File: src/rtl/tdes_pkg.sv
// rtl/tdes_pkg.sv - state type, DES permutation tables and rotation schedules for the TDES key schedule
package tdes_pkg;

  typedef enum logic [1:0] {ST_IDLE, ST_LOAD, ST_ROUND, ST_DONE} state_t;

  // Table entries are DES bit numbers: 1-based, counted from the MSB
  localparam int PC1 [56] = '{
    57, 49, 41, 33, 25, 17,  9,  1, 58, 50, 42, 34, 26, 18,
    10,  2, 59, 51, 43, 35, 27, 19, 11,  3, 60, 52, 44, 36,
    63, 55, 47, 39, 31, 23, 15,  7, 62, 54, 46, 38, 30, 22,
    14,  6, 61, 53, 45, 37, 29, 21, 13,  5, 28, 20, 12,  4};

  localparam int PC2 [48] = '{
    14, 17, 11, 24,  1,  5,  3, 28, 15,  6, 21, 10,
    23, 19, 12,  4, 26,  8, 16,  7, 27, 20, 13,  2,
    41, 52, 31, 37, 47, 55, 30, 40, 51, 45, 33, 48,
    44, 49, 39, 56, 34, 53, 46, 42, 50, 36, 29, 32};

  localparam logic [1:0] S_ROT [16] = '{
    2'd1, 2'd1, 2'd2, 2'd2, 2'd2, 2'd2, 2'd2, 2'd2,
    2'd1, 2'd2, 2'd2, 2'd2, 2'd2, 2'd2, 2'd2, 2'd1};

  // Right-rotation schedule walks the left schedule backwards, so a decrypt pass yields K16..K1
  localparam logic [1:0] R_ROT [16] = '{
    2'd0, 2'd1, 2'd2, 2'd2, 2'd2, 2'd2, 2'd2, 2'd2,
    2'd1, 2'd2, 2'd2, 2'd2, 2'd2, 2'd2, 2'd2, 2'd1};

  function automatic logic [27:0] rot28(input logic [27:0] x, input logic [1:0] n,
                                        input logic right);
    logic [27:0] y;
    case ({right, n})
      3'b001:  y = {x[26:0], x[27]};
      3'b010:  y = {x[25:0], x[27:26]};
      3'b101:  y = {x[0], x[27:1]};
      3'b110:  y = {x[1:0], x[27:2]};
      default: y = x;
    endcase
    return y;
  endfunction

  function automatic logic [55:0] pc1(input logic [63:0] key);
    logic [55:0] cd;
    logic [5:0]  j;
    cd = '0;
    for (j = 6'd0; j < 6'd56; j++) begin
      cd[6'(55 - j)] = key[6'(64 - PC1[j])];
    end
    return cd;
  endfunction

endpackage

File: src/rtl/des_pc2_perm.sv
// rtl/des_pc2_perm.sv - combinational PC2 compression of the 56-bit C/D pair into a 48-bit subkey
module des_pc2_perm
  import tdes_pkg::*;
(
  input  logic [55:0] i_cd,
  output logic [47:0] o_subkey
);

  always_comb begin : pc2_map
    logic [5:0] j;
    o_subkey = '0;
    for (j = 6'd0; j < 6'd48; j++) begin
      o_subkey[6'(47 - j)] = i_cd[6'(56 - PC2[j])];
    end
  end

endmodule

File: src/rtl/tdes_key_schedule.sv
// rtl/tdes_key_schedule.sv - iterative EDE triple-DES subkey generator, one subkey per handshake
module tdes_key_schedule
  import tdes_pkg::*;
(
  input  logic        HCLK,
  input  logic        HRESET,
  input  logic        enable,
  input  logic        encryption_type,
  input  logic [63:0] key1,
  input  logic [63:0] key2,
  input  logic [63:0] key3,
  input  logic        subkey_ready,
  output logic [47:0] subkey,
  output logic        subkey_valid,
  output logic [3:0]  round_num,
  output logic [1:0]  pass_num,
  output logic        pass_decrypt,
  output logic        busy,
  output logic        done
);

  state_t      r_state;
  logic [63:0] r_key1, r_key2, r_key3;
  logic        r_enc;
  logic [27:0] r_c, r_d;
  logic [3:0]  r_round;
  logic [1:0]  r_pass;
  logic        r_pass_dec, r_valid, r_busy, r_done;

  logic [63:0] w_pass_key;
  logic        w_pass_dec;
  logic [55:0] w_pc1;
  logic [1:0]  w_load_rot, w_next_rot;
  logic [3:0]  w_next_round;
  logic        w_hs;

  // Encrypt walks K1,K2,K3; decrypt walks K3,K2,K1
  always_comb begin
    w_pass_key = r_key2;
    if (r_pass == 2'd0) w_pass_key = r_enc ? r_key1 : r_key3;
    else if (r_pass == 2'd2) w_pass_key = r_enc ? r_key3 : r_key1;
  end

  assign w_pass_dec   = (r_pass == 2'd1) ? r_enc : ~r_enc;
  assign w_pc1        = pc1(w_pass_key);
  assign w_load_rot   = w_pass_dec ? R_ROT[0] : S_ROT[0];
  assign w_next_round = r_round + 4'd1;
  assign w_next_rot   = r_pass_dec ? R_ROT[w_next_round] : S_ROT[w_next_round];
  assign w_hs         = r_valid & subkey_ready;

  always_ff @(posedge HCLK) begin
    if (!HRESET) begin
      r_state    <= ST_IDLE;
      r_key1     <= '0;
      r_key2     <= '0;
      r_key3     <= '0;
      r_enc      <= 1'b0;
      r_c        <= '0;
      r_d        <= '0;
      r_round    <= '0;
      r_pass     <= '0;
      r_pass_dec <= 1'b0;
      r_valid    <= 1'b0;
      r_busy     <= 1'b0;
      r_done     <= 1'b0;
    end else begin
      case (r_state)
        ST_IDLE: if (enable) begin
          r_key1  <= key1;
          r_key2  <= key2;
          r_key3  <= key3;
          r_enc   <= encryption_type;
          r_pass  <= 2'd0;
          r_busy  <= 1'b1;
          r_state <= ST_LOAD;
        end
        ST_LOAD: begin
          r_c        <= rot28(w_pc1[55:28], w_load_rot, w_pass_dec);
          r_d        <= rot28(w_pc1[27:0], w_load_rot, w_pass_dec);
          r_pass_dec <= w_pass_dec;
          r_round    <= 4'd0;
          r_valid    <= 1'b1;
          r_state    <= ST_ROUND;
        end
        ST_ROUND: if (w_hs) begin
          if (r_round != 4'd15) begin
            r_round <= w_next_round;
            r_c     <= rot28(r_c, w_next_rot, r_pass_dec);
            r_d     <= rot28(r_d, w_next_rot, r_pass_dec);
          end else begin
            r_valid <= 1'b0;
            if (r_pass != 2'd2) begin
              r_pass  <= r_pass + 2'd1;
              r_state <= ST_LOAD;
            end else begin
              r_done  <= 1'b1;
              r_state <= ST_DONE;
            end
          end
        end
        ST_DONE: begin
          r_done  <= 1'b0;
          r_busy  <= 1'b0;
          r_state <= ST_IDLE;
        end
        default: r_state <= ST_IDLE;
      endcase
    end
  end

  des_pc2_perm u_pc2 (
    .i_cd     ({r_c, r_d}),
    .o_subkey (subkey)
  );

  assign subkey_valid = r_valid;
  assign round_num    = r_round;
  assign pass_num     = r_pass;
  assign pass_decrypt = r_pass_dec;
  assign busy         = r_busy;
  assign done         = r_done;

endmodule

File: config.mk
export PLATFORM = ihp-sg13g2
export DESIGN_NAME = tdes_key_schedule
export DESIGN_NICKNAME = d
export VERILOG_FILES = /design/src/rtl/tdes_pkg.sv /design/src/rtl/des_pc2_perm.sv /design/src/rtl/tdes_key_schedule.sv
export SDC_FILE = /design/constraint.sdc
export NUM_CORES = 1
export LEC_CHECK = 0
export ABC_AREA = 1
export BUFFER_PORTS_ARGS = -buffer_cell sg13g2_buf_2
export CORE_UTILIZATION = 45
export DETAILED_ROUTE_END_ITERATION = 12
export PLACE_DENSITY_LB_ADDON = 0.08
export SYNTH_ARGS = -nofsm -noshare
export SYNTH_HDL_FRONTEND = slang
export SYNTH_SLANG_ARGS = --single-unit
File: constraint.sdc
create_clock -name HCLK -period 1.8 [get_ports HCLK]
set_input_delay 0.09 -clock HCLK [delete_from_list [all_inputs] [get_ports HCLK]]
set_output_delay 0.09 -clock HCLK [all_outputs]
set_load 0.005 [all_outputs]
==> results of run 1 <==
[state kept, by name, summed over array words and instances (netlist names), 2 cells and up]
signal / flops
pass_num: 2
r_state: 2
r_key3: 28
r_c: 28
r_key1: 28
r_d: 28
r_key2: 28
round_num: 4
[cell families after synthesis]
family	after synthesis	synth area share, %
buffers and inverters	271	12.5
flip-flops	153	40.4
XOR/XNOR	2	0.157
AND/OR/NAND/NOR	517	24.4
other	2	0.0783
AO/OA/AOI/OAI	421	22.5
[cell type report]
type | count | area, um^2 | share of cell area, %
tie cells | 174 | 1260 | 5.31
inverters | 104 | 586 | 2.46
clock buffers | 49 | 1500 | 6.32
repair buffers | 414 | 4190 | 17.6
multi-input cells | 940 | 8720 | 36.6
clock inverters | 7 | 38.1 | 0.160
flip-flops and latches | 153 | 7500 | 31.5
[synthesized netlist by cell type, drive strengths merged]
library cell,count
inv,104
nand2b,4
xnor2,2
tielo,1
nand2,181
buf,167
nand3,205
nor2b,112
a21oi,219
nor4,1
dfrbpq,153
nand3b,1
nand4,2
a22oi,4
o21ai,176
nor2,11
tiehi,1
a221oi,22
[report_power, final]
part	total, W	internal [W]	switching, W
combinational	0.00120	0.000479	0.000723
sequential	0.00503	0.00490	0.000129
clock	0.00386	0.00265	0.00122
total	0.0101	0.00803	0.00207
[worst max-delay path, cell delays in order, from the launching register on]
cell      delay (ns)
dfrbpq_1        0.25
inv_1           0.10
nand2_1         0.20
buf_8           0.15
buf_1           0.08
a21oi_1         0.04
o21ai_1         0.06
nand3_1         0.28
a221oi_1        0.26
a21oi_2         0.10
[per-layer routing]
layer   vias up  wire length, um
Metal4        2             1380
Metal3      244            19700
Metal1     5470                -
Metal2     4744            23500
Metal5        -                6
[how the worst max path moves through the flow]
stage | startpoint | end | slack (ns) | depth (start not counted)
2_1_floorplan | round_num[1] | r_d[22] | 0.53 | 14
3_3_place_gp | round_num[1] | r_d[3] | 0.1 | 11
3_5_place_dp | round_num[0] | r_d[3] | 0.08 | 11
4_1_cts | round_num[0] | r_d[3] | 0.07 | 11
5_1_grt | round_num[0] | r_d[7] | 0.02 | 13
6_report | pass_num[0] | r_d[19] | 0.17 | 9
[through the flow]
stage	instances	util, %
6_report	1841	58.7
5_1_grt	1841	58.7
4_1_cts	1837	58.6
3_5_place_dp	1695	51.3
3_3_place_gp	1695	51.3
2_1_floorplan	1538	-
[what timing repair did]
item	4_1_cts	5_1_grt
endpoints found under the setup margin	0	51
hold endpoints to repair	86	0
resized for setup	0	1
hold buffers	86	0
setup buffers	0	4
==> summary.md, run 1 <==
| Metric | Value |
|---|---|
| CTS H-tree lvls | 5 |
| Core area | between 40000 and 50000 um^2 |
| Max Fclk | roughly 610 MHz |
| Total GRT Usage | 10.3% |
| Synth Cell Area | 18500 um^2 |
| Synth Warn # | 1 |
| Synth area leaders | dfrbpq_1, nand3_1, a21oi_1, o21ai_1, nor2b_1 |
| Final Instance Area | around 24000 um^2 |
| Min-delay worst type | in -> reg |
| Tcrit/Tclk final | between 90% and 100% |
| Synth top area share | between 40 and 50% |
| PortBufs | about 130 |
| DIE WIDTH | about 240 um |
| Fin Setup TNS | 0 ns |
| Startpoint types | flop |
| Synth Instances | 1366 |
| Syn avg cell area | 13.6 um^2 |
| Hpwl dp | 34500 um |
| Area Overhead vs Synth | 28.4% |
| Total CTS buffers | just under 50 |
| Placed instance area | between 20000 and 25000 um^2 |
| First-pass GRT wire length | 69600 um |
| Status | finished with violations |
| # clock sinks | 153 |
| Start of the worst register-to-register path | pass_num[0] |
| Die height | ~240 um |
| Hold WS | between 0.01 and 0.015 ns |
| Row cnt | 53 |
| Tapcells | 0 |
| Clk buf depth | 3 |
| Cell variety after synth | 27 |
| Wire length per cell | approximately 24 um |
| Max-fanout violation count | 1 |
| Cell taking the most area after synthesis | dfrbpq_1 |
| Hold Path End | r_d[11] |
| Final worst setup slack | roughly 0.17 ns |
| ANT cells | 0 |
| Tightest Pin Transition | about 0.30 ns |
| Io pins | ~260 |
| Worst hold path depth | 3 |
| Final setup viols | 0 |
| Residual DRC | 0 |
| Final critical-path required period | ~1.6 ns |
| Final Skew | between 0.006 and 0.007 ns |
| Req. time, crit path | 2.04 ns |
| # fillers | between 2k and 2.5k |
| CTS tree | done |
| Sequential share of the synthesized area | 40.4% |
| #FFs+latches synth | between 150 and 200 |
| Leading cell type in the layout, fill and taps excluded | nand3_1 |
| Final nets | 2033 |
| Clk Tree Root Cell | buf_8 |
| GR peak layer | Metal2 |
| Most frequent cells in the layout | nand3_1, a21oi_1, o21ai_1 |
| Starting density of the core | a little under half |
| Antenna violations before repair | 0 |
| Max-cap violations | 0 |
| Vias in the first global route | 10.5k |
| DR pass1 iterations | 4 |
| Gr ovfl total | 0 |
| Final Hold Viols | 0 |
| Setup crit end kind | flop |
| Pre-CTS worst setup slack | 0.0800 ns |
| Reg2reg path depth | 9 |
| Lkg Pwr | between 1000 and 1500 nW |
| CP arrival | 1.88 ns |
| Reg2Reg Setup Slack | 0.17 ns |
| Failing checks | max-fanout violations |
| Largest net degree at the start of global routing | 17 |
| Final GP Congestion | ~0.53 |
| WS Path Type | reg -> reg |
| Peak VDD IR | slightly above 9 mV |
| Metal2 Resource Use GR | between 20% and 30% |
| Clock Latency Late Sink | between 0.3 and 0.4 ns |
| Worst-path fanout max | 8 |
| Unrepaired setup endpoints after global routing | no |
| Vias | approximately 10k |
| Critical R2R Capture | r_d[19] |
| Share of post-route cells with drive strength above 1 | roughly 16% |
| Hold Path Origin | HRESET |
| Final Power | a little over 0.01 W |
| Clock Pin Slew Worst Setup and Hold Paths | ~0.030 ns |
| Rel. slew slack | between 80% and 90% |
| Post-DRT Antenna Nets | 0 |
| Grt Metal3 use | approximately 16% |
| Vias/cell | about 5.7 |
| Initial DRC count | 548 |
| Pwr/cell area | 424 nW/um^2 |
| Metal4 global-route usage | less than 1% |
| Max Slew Vio Count | 0 |
| Wirelength, routed | approximately 45000 um |
| Die area | around 57000 um^2 |
No activity file was read; power rests on OpenSTA's default activity.
==> run 2, diff against run 1 <==
--- a/config.mk
+++ b/config.mk
@@ -5,7 +5,7 @@
 export SDC_FILE = /design/constraint.sdc
 export NUM_CORES = 1
 export LEC_CHECK = 0
-export ABC_AREA = 1
+export ABC_AREA = 0
 export BUFFER_PORTS_ARGS = -buffer_cell sg13g2_buf_2
 export CORE_UTILIZATION = 45
 export DETAILED_ROUTE_END_ITERATION = 12
==> run 2 against run 1 <==
Effect of this change: wire length fell by 1.4%; core utilization increased by 1.4 points; register-to-register slack is essentially flat; critical path depth decreased by 1; the flow still finishes with violations (max-fanout violations); combinational power decreased by 9%; sequential power fell by 1%; largest power group unchanged; clock skew about the same; global-route usage up 0.36 points; die area fell by 5.2%.
==> summary.md, run 2 <==
| Metric | Value |
|---|---|
| DR pass1 iterations | 5 |
| Wire length on Metal2 | 22400 um |
| Max Slew Vio Count | 0 |
| Leading cell type in the layout, fill and taps excluded | a21oi_1 |
| Commonest cells post-synth | a21oi_1, dfrbpq_1, buf_1, nand2_1, nand2b_1 |
| Synth Warn # | 1 |
| Startpoint types | flop |
| Vias | ~9.5k |
| Rel. slew slack | 90.4% |
| CTS tree | done |
| Final setup viols | 0 |
| Max-cap violations | 0 |
| Share of post-route cells with drive strength above 1 | 12.9% |
| Die height | ~230 um |
| Routed wl Metal3 | 19900 um |
| Final Power | 0.00992 W |
| Io pins | approximately 260 |
| Final Hold Viols | 0 |
| Failing checks | max-fanout violations |
| Starting density of the core | 46.0% |
| Slowest Stage Delay on Critical Path | around 0.28 ns |
| Most frequent cells in the layout | a21oi_1, dfrbpq_1, tiehi, buf_1, buf_2 |
| Total GRT Usage | 10.7% |
| Fin Setup TNS | 0 ns |
| Clock Pin Slew Worst Setup and Hold Paths | 0.03 ns |
| Pre-CTS worst setup slack | 0.170 ns |
| Final worst setup slack | 0.180 ns |
| Pwr/cell area | between 400 and 500 nW/um^2 |
| Antenna violations before repair | 0 |
| Status | finished with violations |
| Hpwl dp | between 30000 and 40000 um |
| Initial DRC count | between 500 and 600 |
| Synth Cell Area | 17400 um^2 |
| Max Fclk | a little over 600 MHz |
| WS Path Type | reg -> reg |
| CTS H-tree lvls | 5 |
| Gr ovfl total | 0 |
| Synth area leaders | dfrbpq_1, a21oi_1, mux2_1, nand2b_1, buf_1 |
| Metal4 wire len | roughly 1500 um |
| Tcrit/Tclk final | between 80% and 90% |
| CP arrival | 1.87 ns |
| Min-delay worst type | in -> reg |
| Final nets | around 1.8k |
| Row cnt | 51 |
| CP max-delay cell | dfrbpq_1 |
| Final Skew | between 0.006 and 0.007 ns |
| Tapcells | 0 |
| Clk buf depth | 3 |
| Synth Instances | ~1.2k |
| Wire length per cell | 27.4 um |
| Req. time, crit path | 2.05 ns |
| Clock Latency Late Sink | 0.37 ns |
| Cell variety after synth | 33 |
| Core area | approximately 38000 um^2 |
| Peak VDD IR | between 9 and 10 mV |
| Max-fanout violation count | 1 |
| First-pass GRT wire length | 67000 um |
| Top-count cell post-synth | a21oi_1 |
| Wirelength, routed | ~44000 um |
| Clk Tree Root Cell | buf_8 |
| ANT cells | 0 |
| Post-DRT Antenna Nets | 0 |
| Postcts setup bufs | 0 |
| Lkg Pwr | approximately 1100 nW |
| Vias/cell | between 5 and 6 |
| Tightest Pin Transition | 0.242 ns |
| Die area | 53700 um^2 |
| Final GP Congestion | 0.538 |
| Crit path max-delay family | simple AND/OR/NAND/NOR gates |
| Final critical-path required period | about 1.6 ns |
| Worst-path cell chain | nor4_1 -> nor2b_2 -> a21o_1 -> buf_2 -> buf_1 -> a22oi_1 -> nand2b_1 -> a21oi_1 |
| Synth top area share | between 40% and 50% |
| Primary FF master, synth | dfrbpq_1 |
| Unrepaired setup endpoints after global routing | no |
| Residual DRC | 0 |
| Sequential share of the synthesized area | around 43% |
| Vias in the first global route | ~10k |
| Syn avg cell area | roughly 15 um^2 |
| Worst Path Buf+Inv | 2 |
| Cell taking the most area after synthesis | dfrbpq_1 |
| PortBufs | 125 |
| Area Overhead vs Synth | 30.5% |
| Largest net degree at the start of global routing | 17 |
| #FFs+latches synth | around 150 |
| # clock sinks | 153 |
| Worst-path fanout max | 8 |
| DIE WIDTH | around 230 um |
| Total CTS buffers | 49 |
| Setup crit end kind | flop |
[run 2: cell types whose count changed in the layout (fill, tap and decap cells not counted), moves of 19 or more]
cell	previous run	this run
nor2_1	9	31
a22oi_1	4	46
a221oi_1	22	56
o21ai_1	176	78
a21oi_2	40	1
nor2b_1	112	39
mux2_1	0	78
nand2_1	136	113
inv_1	106	19
nor3_1	0	19
nand3_1	205	21
nand2b_1	3	103
nand2_2	45	0
[run 2: timing repair]
action | 4_1_cts | 5_1_grt
endpoints found under the hold margin | 89 | 0
resized for setup | 0 | 1
hold buffers | 87 | 0
setup endpoints to repair | 0 | 1
[run 2: metal layers]
metal	part of all wire, %	vias to the layer above	global-route usage [%]
Metal2	51	4352	26.3
Metal5	0.25	-	0
Metal4	3.5	14	0.227
Metal3	45	255	17.1
Metal1	-	4868	-
[run 2: cell type report]
| class | count | area (um^2) |
|---|---|---|
| Tie cell | 174 | 1260 |
| Fill cell | 2035 | 15100 |
| Timing Repair Buffer | 391 | 4000 |
| Clock inverter | 7 | 38.1 |
| Clock buffer | 49 | 1500 |
| Inverter | 12 | 65.3 |
| Multi-Input combinational cell | 816 | 8350 |
| Sequential cell | 153 | 7500 |
[run 2: final timing paths]
check | start | to | slack (ns) | cells after the start
hold reg to reg | r_key2[10] | r_key2[10] | 0.30 | 2
setup reg to reg | pass_decrypt | r_d[18] | 0.18 | 8
setup / recovery | pass_decrypt | r_d[18] | 0.18 | 8
hold / removal | subkey_ready | done | 0.06 | 4
[run 2: logic make-up after synthesis]
group | synth area share, %
compound gates | 21.8
xor+xnor | 0.417
buf+inv | 8.93
flops | 43.0
mux | 8.13
other cells | 0.0834
simple gates | 17.6
[run 2: metrics by stage]
stage,util (%),std cells,hold WS [ns],instance area (um^2)
global placement,52.2,1459,0.263,19700
finish,60.0,1602,0.0566,22700
floorplan,-,1325,0.196,18700
global route,60.0,1602,0.0725,22700
CTS,60.0,1602,0.0372,22700
detailed placement,52.2,1459,0.265,19700
[run 2: worst min-delay path: cells and delay by family]
kind / cells / cell delay (ns)
buffers and inverters: 1 / 0.06
and+or+nand+nor: 2 / 0.17
AOI/OAI and AO/OA: 1 / 0.06
[run 2: report_power, final]
part	internal [W]	switching, W
clock	0.00265	0.00122
sequential	0.00484	0.000120
combinational	0.000537	0.000551
total	0.00803	0.00190
